===== config.mk =====
export PLATFORM = asap7
export DESIGN_NAME = regfile32x32
export DESIGN_NICKNAME = d
export VERILOG_FILES = /design/src/rtl/regfile32x32_pkg.sv /design/src/rtl/mux32x32.sv /design/src/rtl/regfile32x32.sv
export SDC_FILE = /design/constraint.sdc
export NUM_CORES = 2
export LEC_CHECK = 0
export BUFFER_PORTS_ARGS = -buffer_cell BUFx2_ASAP7_75t_R
export CORE_MARGIN = 0.5
export CORE_UTILIZATION = 32
export CORNER = BC
export DETAILED_ROUTE_END_ITERATION = 6
export PLACE_DENSITY_LB_ADDON = 0.1
export RECOVER_POWER = 50
export SKIP_CTS_REPAIR_TIMING = 1
export SYNTH_ARGS = -nofsm -noshare
export SYNTH_HDL_FRONTEND = slang
export SYNTH_HIERARCHICAL = 1
export SYNTH_MINIMUM_KEEP_SIZE = 0
export SYNTH_SLANG_ARGS = --single-unit

===== constraint.sdc =====
# times in ps, capacitances in fF
create_clock -name clk -period 1554 [get_ports clk]
set_clock_uncertainty 20 [all_clocks]
set_input_delay 388.5 -clock clk [delete_from_list [all_inputs] [get_ports clk]]
set_output_delay 388.5 -clock clk [all_outputs]
set_load 0.5 [all_outputs]

===== src/rtl/regfile32x32_pkg.sv =====
// regfile32x32_pkg: shared register-file constants and the scoreboard popcount helper
package regfile32x32_pkg;
   localparam logic [4:0] REG_ZERO = 5'd0;
   localparam int NUM_REGS = 32;
   localparam int REG_AW = 5;
   function automatic logic [5:0] popcount(input logic [NUM_REGS-2:0] v);
      logic [5:0] c;
      c = '0;
      for (int k = 0; k < NUM_REGS - 1; k++) c = c + 6'(v[k]);
      return c;
   endfunction
endpackage


===== src/rtl/mux32x32.sv =====
// mux32x32: 32-way combinational word selector
module mux32x32
   import regfile32x32_pkg::*;
#(
   parameter int WIDTH = 32
) (
   input  logic [REG_AW-1:0] sel_i,
   input  logic [WIDTH-1:0]  data_i [NUM_REGS],
   output logic [WIDTH-1:0]  data_o
);
   assign data_o = data_i[sel_i];
endmodule


===== src/rtl/regfile32x32.sv =====
// regfile32x32: 32x32 register file with writeback bypass and pending-write scoreboard
module regfile32x32
   import regfile32x32_pkg::*;
#(
   parameter int WIDTH  = 32,
   parameter bit BYPASS = 1'b1
) (
   input  logic              clk,
   input  logic              clrn,
   input  logic [REG_AW-1:0] rna,
   input  logic [REG_AW-1:0] rnb,
   output logic [WIDTH-1:0]  qa,
   output logic [WIDTH-1:0]  qb,
   input  logic              we,
   input  logic [REG_AW-1:0] wn,
   input  logic [WIDTH-1:0]  d,
   input  logic              iss_valid,
   input  logic [REG_AW-1:0] iss_rd,
   output logic              busy_a,
   output logic              busy_b,
   output logic [5:0]        pend_cnt
);
   logic [WIDTH-1:0]    regs_q [1:NUM_REGS-1];
   logic [WIDTH-1:0]    rd_data [NUM_REGS];
   logic [NUM_REGS-1:1] pend_q, pend_d;
   logic [NUM_REGS-1:0] pend_vec;
   logic [5:0]          cnt_q, cnt_d;
   logic [WIDTH-1:0]    mux_a, mux_b;
   logic                wr_en, byp_a, byp_b;

   assign wr_en = we && wn != REG_ZERO;
   assign rd_data[0] = '0;
   for (genvar i = 1; i < NUM_REGS; i++) begin : g_rd
      assign rd_data[i] = regs_q[i];
   end

   // Storage: register 0 is not stored; writes to it fall out of wr_en
   always_ff @(posedge clk or negedge clrn) begin
      if (!clrn) begin
         for (int r = 1; r < NUM_REGS; r++) regs_q[r] <= '0;
      end else begin
         for (int r = 1; r < NUM_REGS; r++) if (wr_en && wn == REG_AW'(r)) regs_q[r] <= d;
      end
   end

   // Scoreboard next state: a new issue supersedes a same-cycle writeback
   always_comb begin
      pend_d = pend_q;
      for (int r = 1; r < NUM_REGS; r++)
         pend_d[r] = (iss_valid && iss_rd == REG_AW'(r)) ? 1'b1 :
                     (wr_en && wn == REG_AW'(r)) ? 1'b0 : pend_q[r];
      cnt_d = popcount(pend_d);
   end

   // Scoreboard and its count update on the same edge
   always_ff @(posedge clk or negedge clrn) begin
      if (!clrn) begin
         pend_q <= '0;
         cnt_q  <= '0;
      end else begin
         pend_q <= pend_d;
         cnt_q  <= cnt_d;
      end
   end

   mux32x32 #(.WIDTH(WIDTH)) u_mux_a (.sel_i(rna), .data_i(rd_data), .data_o(mux_a));
   mux32x32 #(.WIDTH(WIDTH)) u_mux_b (.sel_i(rnb), .data_i(rd_data), .data_o(mux_b));

   assign byp_a    = BYPASS && wr_en && wn == rna;
   assign byp_b    = BYPASS && wr_en && wn == rnb;
   assign qa       = byp_a ? d : mux_a;
   assign qb       = byp_b ? d : mux_b;
   assign pend_vec = {pend_q, 1'b0};
   assign busy_a   = pend_vec[rna] && !byp_a;
   assign busy_b   = pend_vec[rnb] && !byp_b;
   assign pend_cnt = cnt_q;
endmodule

# Word-level counts from Yosys, hierarchy flattened
# Cells that the tools add are included.
[op_classes] n_addsub=30 magnitude_cmp=4 n_eq_ne=64 muxes=74 bitwise_logic=2 reduce_logical=70
[ops] op="$bmux W32 S5" count=2
[ops] op="$mux W32" count=6
[ops] op="$eq A5 B5 Y1 const B" count=32
[ops] op="$add A6 B1 Y6" count=25
[ops] op="$eq A5 B4 Y1 const B" count=16
[ops] op="$logic_and A1 B1 Y1" count=67
[ops] op="$mux W1" count=64
[ops] op="$eq A5 B3 Y1 const B" count=8
[ops] op="$eq A5 B2 Y1 const B" count=4
[ops] op="$ge A6 B6 Y1 const B" count=2
[ops] op="$lt A5 B6 Y1 const B" count=2
[ops] op="$not A5 Y6" count=2
[ops] op="$bmux W1 S5" count=2
[ops] op="$eq A5 B1 Y1 const B" count=2
[ops] op="$eq A5 B5 Y1" count=2
[ops] op="$add A5 B1 Y6" count=1
[ops] op="$add A4 B1 Y5" count=1
[ops] op="$reduce_bool A5 Y1" count=1
[ops] op="$add A3 B1 Y4" count=1
[ops] op="$add A2 B1 Y3" count=1
[ops] op="$add A1 B1 Y2" count=1
[ops] op="$logic_not A1 Y1" count=2
[word_totals] register_bits=1029 input_bits=56 output_inout_bits=72 elab_cells=277

# Depth between registers and ports, before layout
[depth] word_depth=35 ltp_mapped=25 ltp_nobuf=23

# By module
# The synthesis kept the hierarchy.
[modules_own_cells] module="regfile32x32" instances=1 cells_per_inst=4795 area_each_um2=684.589 seq_area_each_um2=389.694
[modules_own_cells] module="mux32x32" instances=2 cells_per_inst=1632 area_each_um2=161.109 seq_area_each_um2=0.000

# Least setup slack after synthesis
# OpenSTA, ideal clock, no wires.
[synth_timing] path_type="input port to flip-flop" start="input we" end="register cnt_q[3], in the netlist pend_cnt[3]" setup_time_ps=14.7 arrival_ps=911.4 required_ps=1519.3 slack_ps=607.9 cell_stages=25 n_path_buf=3 path_cell_list="BUFx6f AND2x4 AND3x1 AND2x2 BUFx6f BUFx2 OAI22x1 FAx1 INVx1 FAx1 INVx1 FAx1 INVx1 FAx1 INVx1 FAx1 INVx1 FAx1 INVx1 FAx1 INVx1 FAx1 FAx1 XNOR2x2 XNOR2x2"
[synth_via] elab_chain_len=34 elab_cells_between_ends=124 cone_classes="30 x add/sub; 62 x mux; 32 x reduce/logical"
[synth_rtl] item="start, declared" line_no="regfile32x32.sv:14" text="input logic we,"
[synth_rtl] item="$logic_and A1 B1 Y1" line_no="regfile32x32.sv:31" text="assign wr_en = we && wn != REG_ZERO;"
[synth_rtl] item="$logic_and A1 B1 Y1" line_no="regfile32x32.sv:51" text="(wr_en && wn == REG_AW'(r)) ? 1'b0 : pend_q[r];"
[synth_rtl] item="$mux W1" line_no="regfile32x32.sv:51"
[synth_rtl] item="$mux W1" line_no="regfile32x32.sv:50" text="pend_d[r] = (iss_valid && iss_rd == REG_AW'(r)) ? 1'b1 :"
[synth_rtl] item="via pend_d, one bit" line_no="regfile32x32.sv:25" text="logic [NUM_REGS-1:1] pend_q, pend_d;"
[synth_rtl] item="$add A1 B1 Y2" line_no="regfile32x32_pkg.sv:9" text="for (int k = 0; k < NUM_REGS - 1; k++) c = c + 6'(v[k]);"
[synth_rtl] item="$add A2 B1 Y3" line_no="regfile32x32_pkg.sv:9"
[synth_rtl] item="$add A3 B1 Y4" line_no="regfile32x32_pkg.sv:9"
[synth_rtl] item="$add A4 B1 Y5" line_no="regfile32x32_pkg.sv:9"
[synth_rtl] item="$add A5 B1 Y6" line_no="regfile32x32_pkg.sv:9"
[synth_rtl] item="$add A6 B1 Y6 (25 in series)" line_no="regfile32x32_pkg.sv:9"
[synth_rtl] item="via cnt_d[3]" line_no="regfile32x32.sv:27" text="logic [5:0] cnt_q, cnt_d;"
[synth_rtl] item="end signal, assigned" line_no="regfile32x32.sv:62" text="cnt_q <= cnt_d;"
[synth_rtl] item="end, declared" line_no="regfile32x32.sv:27"
# The timed path passes the listed nets, and every way through them passes these cells.
# A chain may end at the register's enable or synchronous reset.

# Worst setup path in the final report
[layout_timing] start="input rna[1]" end="output qa[10]"
[layout_via] elab_chain_len=5 elab_cells_between_ends=7 cone_classes="1 x eq/ne; 4 x mux; 1 x bitwise; 1 x reduce/logical"
[layout_rtl] item="start, declared" line_no="regfile32x32.sv:10" text="input logic [REG_AW-1:0] rna,"
[layout_rtl] item="$not A5 Y6 (not written as such)" line_no="mux32x32.sv:11" text="assign data_o = data_i[sel_i];"
[layout_rtl] item="$bmux W32 S5" line_no="mux32x32.sv:11"
[layout_rtl] item="$mux W32 (not written as such) (2 in series)" line_no="mux32x32.sv:11"
[layout_rtl] item="via mux_a[10]" line_no="regfile32x32.sv:28" text="logic [WIDTH-1:0] mux_a, mux_b;"
[layout_rtl] item="$mux W32" line_no="regfile32x32.sv:71" text="assign qa = byp_a ? d : mux_a;"
[layout_rtl] item="end, declared" line_no="regfile32x32.sv:12" text="output logic [WIDTH-1:0] qa,"
# The timed path passes the listed nets, and every way through them passes these cells. The select of a mux whose other input is x is not followed.

==> impl_results.md <==
* Critical path cell sequence: BUFx8 -> INVx11 -> BUFx16f -> BUFx6f -> AO21x1 -> OA22x2 -> AO21x1 -> AND4x2 -> AO21x2 -> BUFx2
* Most frequent cell after synthesis: AO21x1_ASAP7_75t_R
* Post-route ant nets at 0
* Avg WL per Cell at between 3 and 4 um
* Sum of negative setup slack at 0 ps
* Overall die area at ~0.0033 mm2
* Part of the power in registers at 34.9%
* Internal power summed over all cells at approximately 2.7 mW
* Die X-Extent at ~57 um
* Type of element capturing the critical path: primary output
* CTS Buffer Depth at 3
* Leakage power figure at roughly 540 nW
* Die height at between 50 and 60 um
* Part of the power in combinational logic at around two fifths
* Worst Max-Slew Pin Slew at between 400 and 500 ps
* Mean cell area of the mapped netlist at approximately 0.12 um2
* Switching fraction of total power at 33.5%
* Required time of the critical path at roughly 1100 ps
* Clock tree from TritonCTS: done
* Layout Nets at roughly 9000
* Max-slew headroom at -31.4%
* Cell type contributing the most total cell area after synthesis: DFFASRHQNx1_ASAP7_75t_R
* Hold wc startpoint: pend_q[22]
* Maximum cell stage delay along the critical path at roughly 66 ps
* Net switching component of the power at ~1.4 mW
* Total wire length at about 35 mm
* Number of vias per cell after detailed routing at 8.25
* Proportion of register bits with asynchronous set or reset after synthesis at 100%
* Cell at the root of the clock tree: BUFx16f_ASAP7_75t_R
* Count of vias placed by the detailed router at just under 80000
* Max-capacitance violation count at 2
* Clock-pin slew reported for the worst setup and hold paths after clock tree synthesis at 14 ps
* DRT Pass-1 Iters at 5
* Commonest cells in the synthesized netlist: 2273 x AO21x1_ASAP7_75t_R, 1065 x INVx1_ASAP7_75t_R, 1028 x DFFASRHQNx1_ASAP7_75t_R
* Number of max-slew violations in the final report at roughly 190
* Clock network latency to the later pin of the worst-skew pair at 86 ps
* Hold violation count in the final report at 0
* Startpoint type of the worst setup path: input pin
* Max Clk Rate at 0.765 GHz
* Synthesized netlist cell count at a little over 8000
* DP Wirelength at about 19 mm
* Global-route wire length before repair at approximately 47 mm
* Total GRT Usage at 12.2%
* Power per standard cell area at ~3900 mW/mm2
* CP Launch Point: rna[1]
* Result of the run: complete, but fails checks
* Cell depth of the worst flop-to-flop path at 18
* Diode count at 0
* Final setup fails at 0
* Last weighted congestion value of the routability-driven placer at 0.558
* Top-Level Pins at ~130
* Count of H-tree levels built during CTS at 2
* Number of unique standard cell types used by synthesis at 42
* Cell Area, Synth at around 0.0010 mm2
* Share of post-route cells with drive strength above 1 at about 24%
* Depth of the worst hold-timing path at 1
* Largest net degree at the start of global routing at 170
* Clk network pwr share at a little under a quarter
* Standard cell with the maximum stage delay on the critical path: BUFx6f_ASAP7_75t_R
* Iteration-0 DRC count of the detailed router at ~1800
* Cell occurring most often along the worst timing path: AO21x1_ASAP7_75t_R
* Worst setup slack for register-to-register paths at between 900 and 1000 ps
* Max FO, Critical Path at 94
* Leading post-synthesis cells by cell area: DFFASRHQNx1_ASAP7_75t_R 39%, AO21x1_ASAP7_75t_R 20%, AND2x2_ASAP7_75t_R 8.9%
* Count of buffers inserted at the top-level ports at 126
* Final core utilization at 33.8%
* Fraction of the cycle the final worst path needs at a little over four fifths
* Length of routed M3 wiring at 16.1 mm
* Unrepaired setup endpoints after global routing: false
* M2 WL at approximately 15 mm
* Worst Hold End: pend_q[22]
* Effective utilization at floorplan at 32.2%
* Clock tree sinks at a little over 1000
* Launch instance of the worst register-to-register path: pend_q[8]
* Routed length on M4 at approximately 3 mm
* Fraction of post-synthesis cell area in the top cell type by area at between 30 and 40%
* Violated checks: max-capacitance violations, max-slew violations
* Data arrival time of the critical path at 899 ps
* Core box area at 0.00313 mm2
* Endpoint of the most critical register-to-register path: pend_cnt[3]
* Synth-to-Final Area Change at 5.10%
* Num rows at approximately 210
* Prevailing post-synth register cell: DFFASRHQNx1_ASAP7_75t_R
* Crit Path Class: in -> out
* Count of state elements after synthesis at 1028
* Sequential-to-total area share from yosys stat at roughly two fifths
* CTS buffer count at 60
* Class of the tightest hold or removal check: reg -> reg
* Largest voltage drop on the vdd net at 4110 uV
* Minimum clock period at roughly 1300 ps
* # DRC at 0
* Vias in the first global route at roughly 67000
* Number of synthesis warnings at 34
* Global route overflow at 0
## worst max-delay path by stage
stage                  end  cells after the start
5_1_grt             qa[10]                     10
6_report            qa[10]                     10
2_1_floorplan  pend_cnt[3]                     25
3_5_place_dp        qa[10]                      9
3_3_place_gp        qa[31]                      9
4_1_cts             qa[25]                      9
## cell families (layout without fill, tap and decap cells)
family | after synthesis | count (layout) | synth area share [%]
flops | 1028 | 1028 | 38.7
compound gates | 2928 | 2928 | 28.8
other cells | 2 | 1093 | 0.00869
simple gates | 2275 | 2275 | 20.3
xor+xnor | 16 | 16 | 0.255
buf+inv | 1784 | 1418 | 11.4
fa+ha+maj | 26 | 26 | 0.513
## power by group through the flow
stage          clock [mW]  sequential (mW)  combinational [mW]
2_1_floorplan           0             1.44                1.50
3_3_place_gp            0             1.46                1.68
3_5_place_dp            0             1.46                1.68
4_1_cts              1.00             1.44                1.69
5_1_grt              1.03             1.46                1.78
6_report            0.989             1.44                1.70
## stage by stage
step / worst slack [ps] / total power [mW] / hold WS (ps) / instances / area (um2)
2_1_floorplan: 608 / 2.94 / 20.8 / 9150 / 1050
3_3_place_gp: 382 / 3.14 / 22.3 / 9293 / 1030
3_5_place_dp: 359 / 3.14 / 22.3 / 9293 / 1030
4_1_cts: 376 / 4.13 / 22.7 / 9404 / 1060
5_1_grt: 250 / 4.26 / 24.3 / 9407 / 1060
6_report: 247 / 4.13 / 22.4 / 9407 / 1060
## critical path: cells and delay by family
family / cells / cell delay [ps]
buf+inv: 5 / 177
compound gates: 4 / 91
simple gates: 1 / 16
## state kept, by name, indices dropped and copies added, names as in the netlist
signal	count
rd_data	992
pend_q	31
pend_cnt	5
## layout make-up
cell class,instances,area [um2]
clock buffer,86,30.1
clock inverter,25,2.30
fill,15400,2070
inverter,1070,47.1
multi-input combinational,5245,502
sequential,1028,390
tap,623,18.2
tie,1093,47.8
timing repair buffer,237,20.9
## metal layers
| metal | share of wire, % | track usage (%) |
|---|---|---|
| M5 | 1.3 | 1.20 |
| M4 | 8.9 | 2.81 |
| M7 | 0 | 0 |
| M3 | 47 | 24.3 |
| M6 | 0 | 0 |
| M2 | 43 | 31.3 |
## layout by cell type (no fill, tap or decap), drive strengths merged, types with 2 or more instances in the layout
cell	Yosys	routed
AO21	2347	2347
INV	1070	1094
AND2	1061	1061
DFFASRHQN	1028	1028
TIEHI	1	1028
NOR2	965	965
OA22	515	515
BUF	714	323
AND3	108	108
AND4	71	71
TIELO	1	65
NAND2	38	38
OAI22	27	27
FA	24	24
OA211	19	19
OR3	16	16
XNOR2	13	13
OR2	13	13
OA21	8	8
AOI21	4	4
XOR2	3	3
AND5	2	2
MAJ	2	2
AO221	2	2
AOI221	2	2
Power figures use the tool's default switching activity.
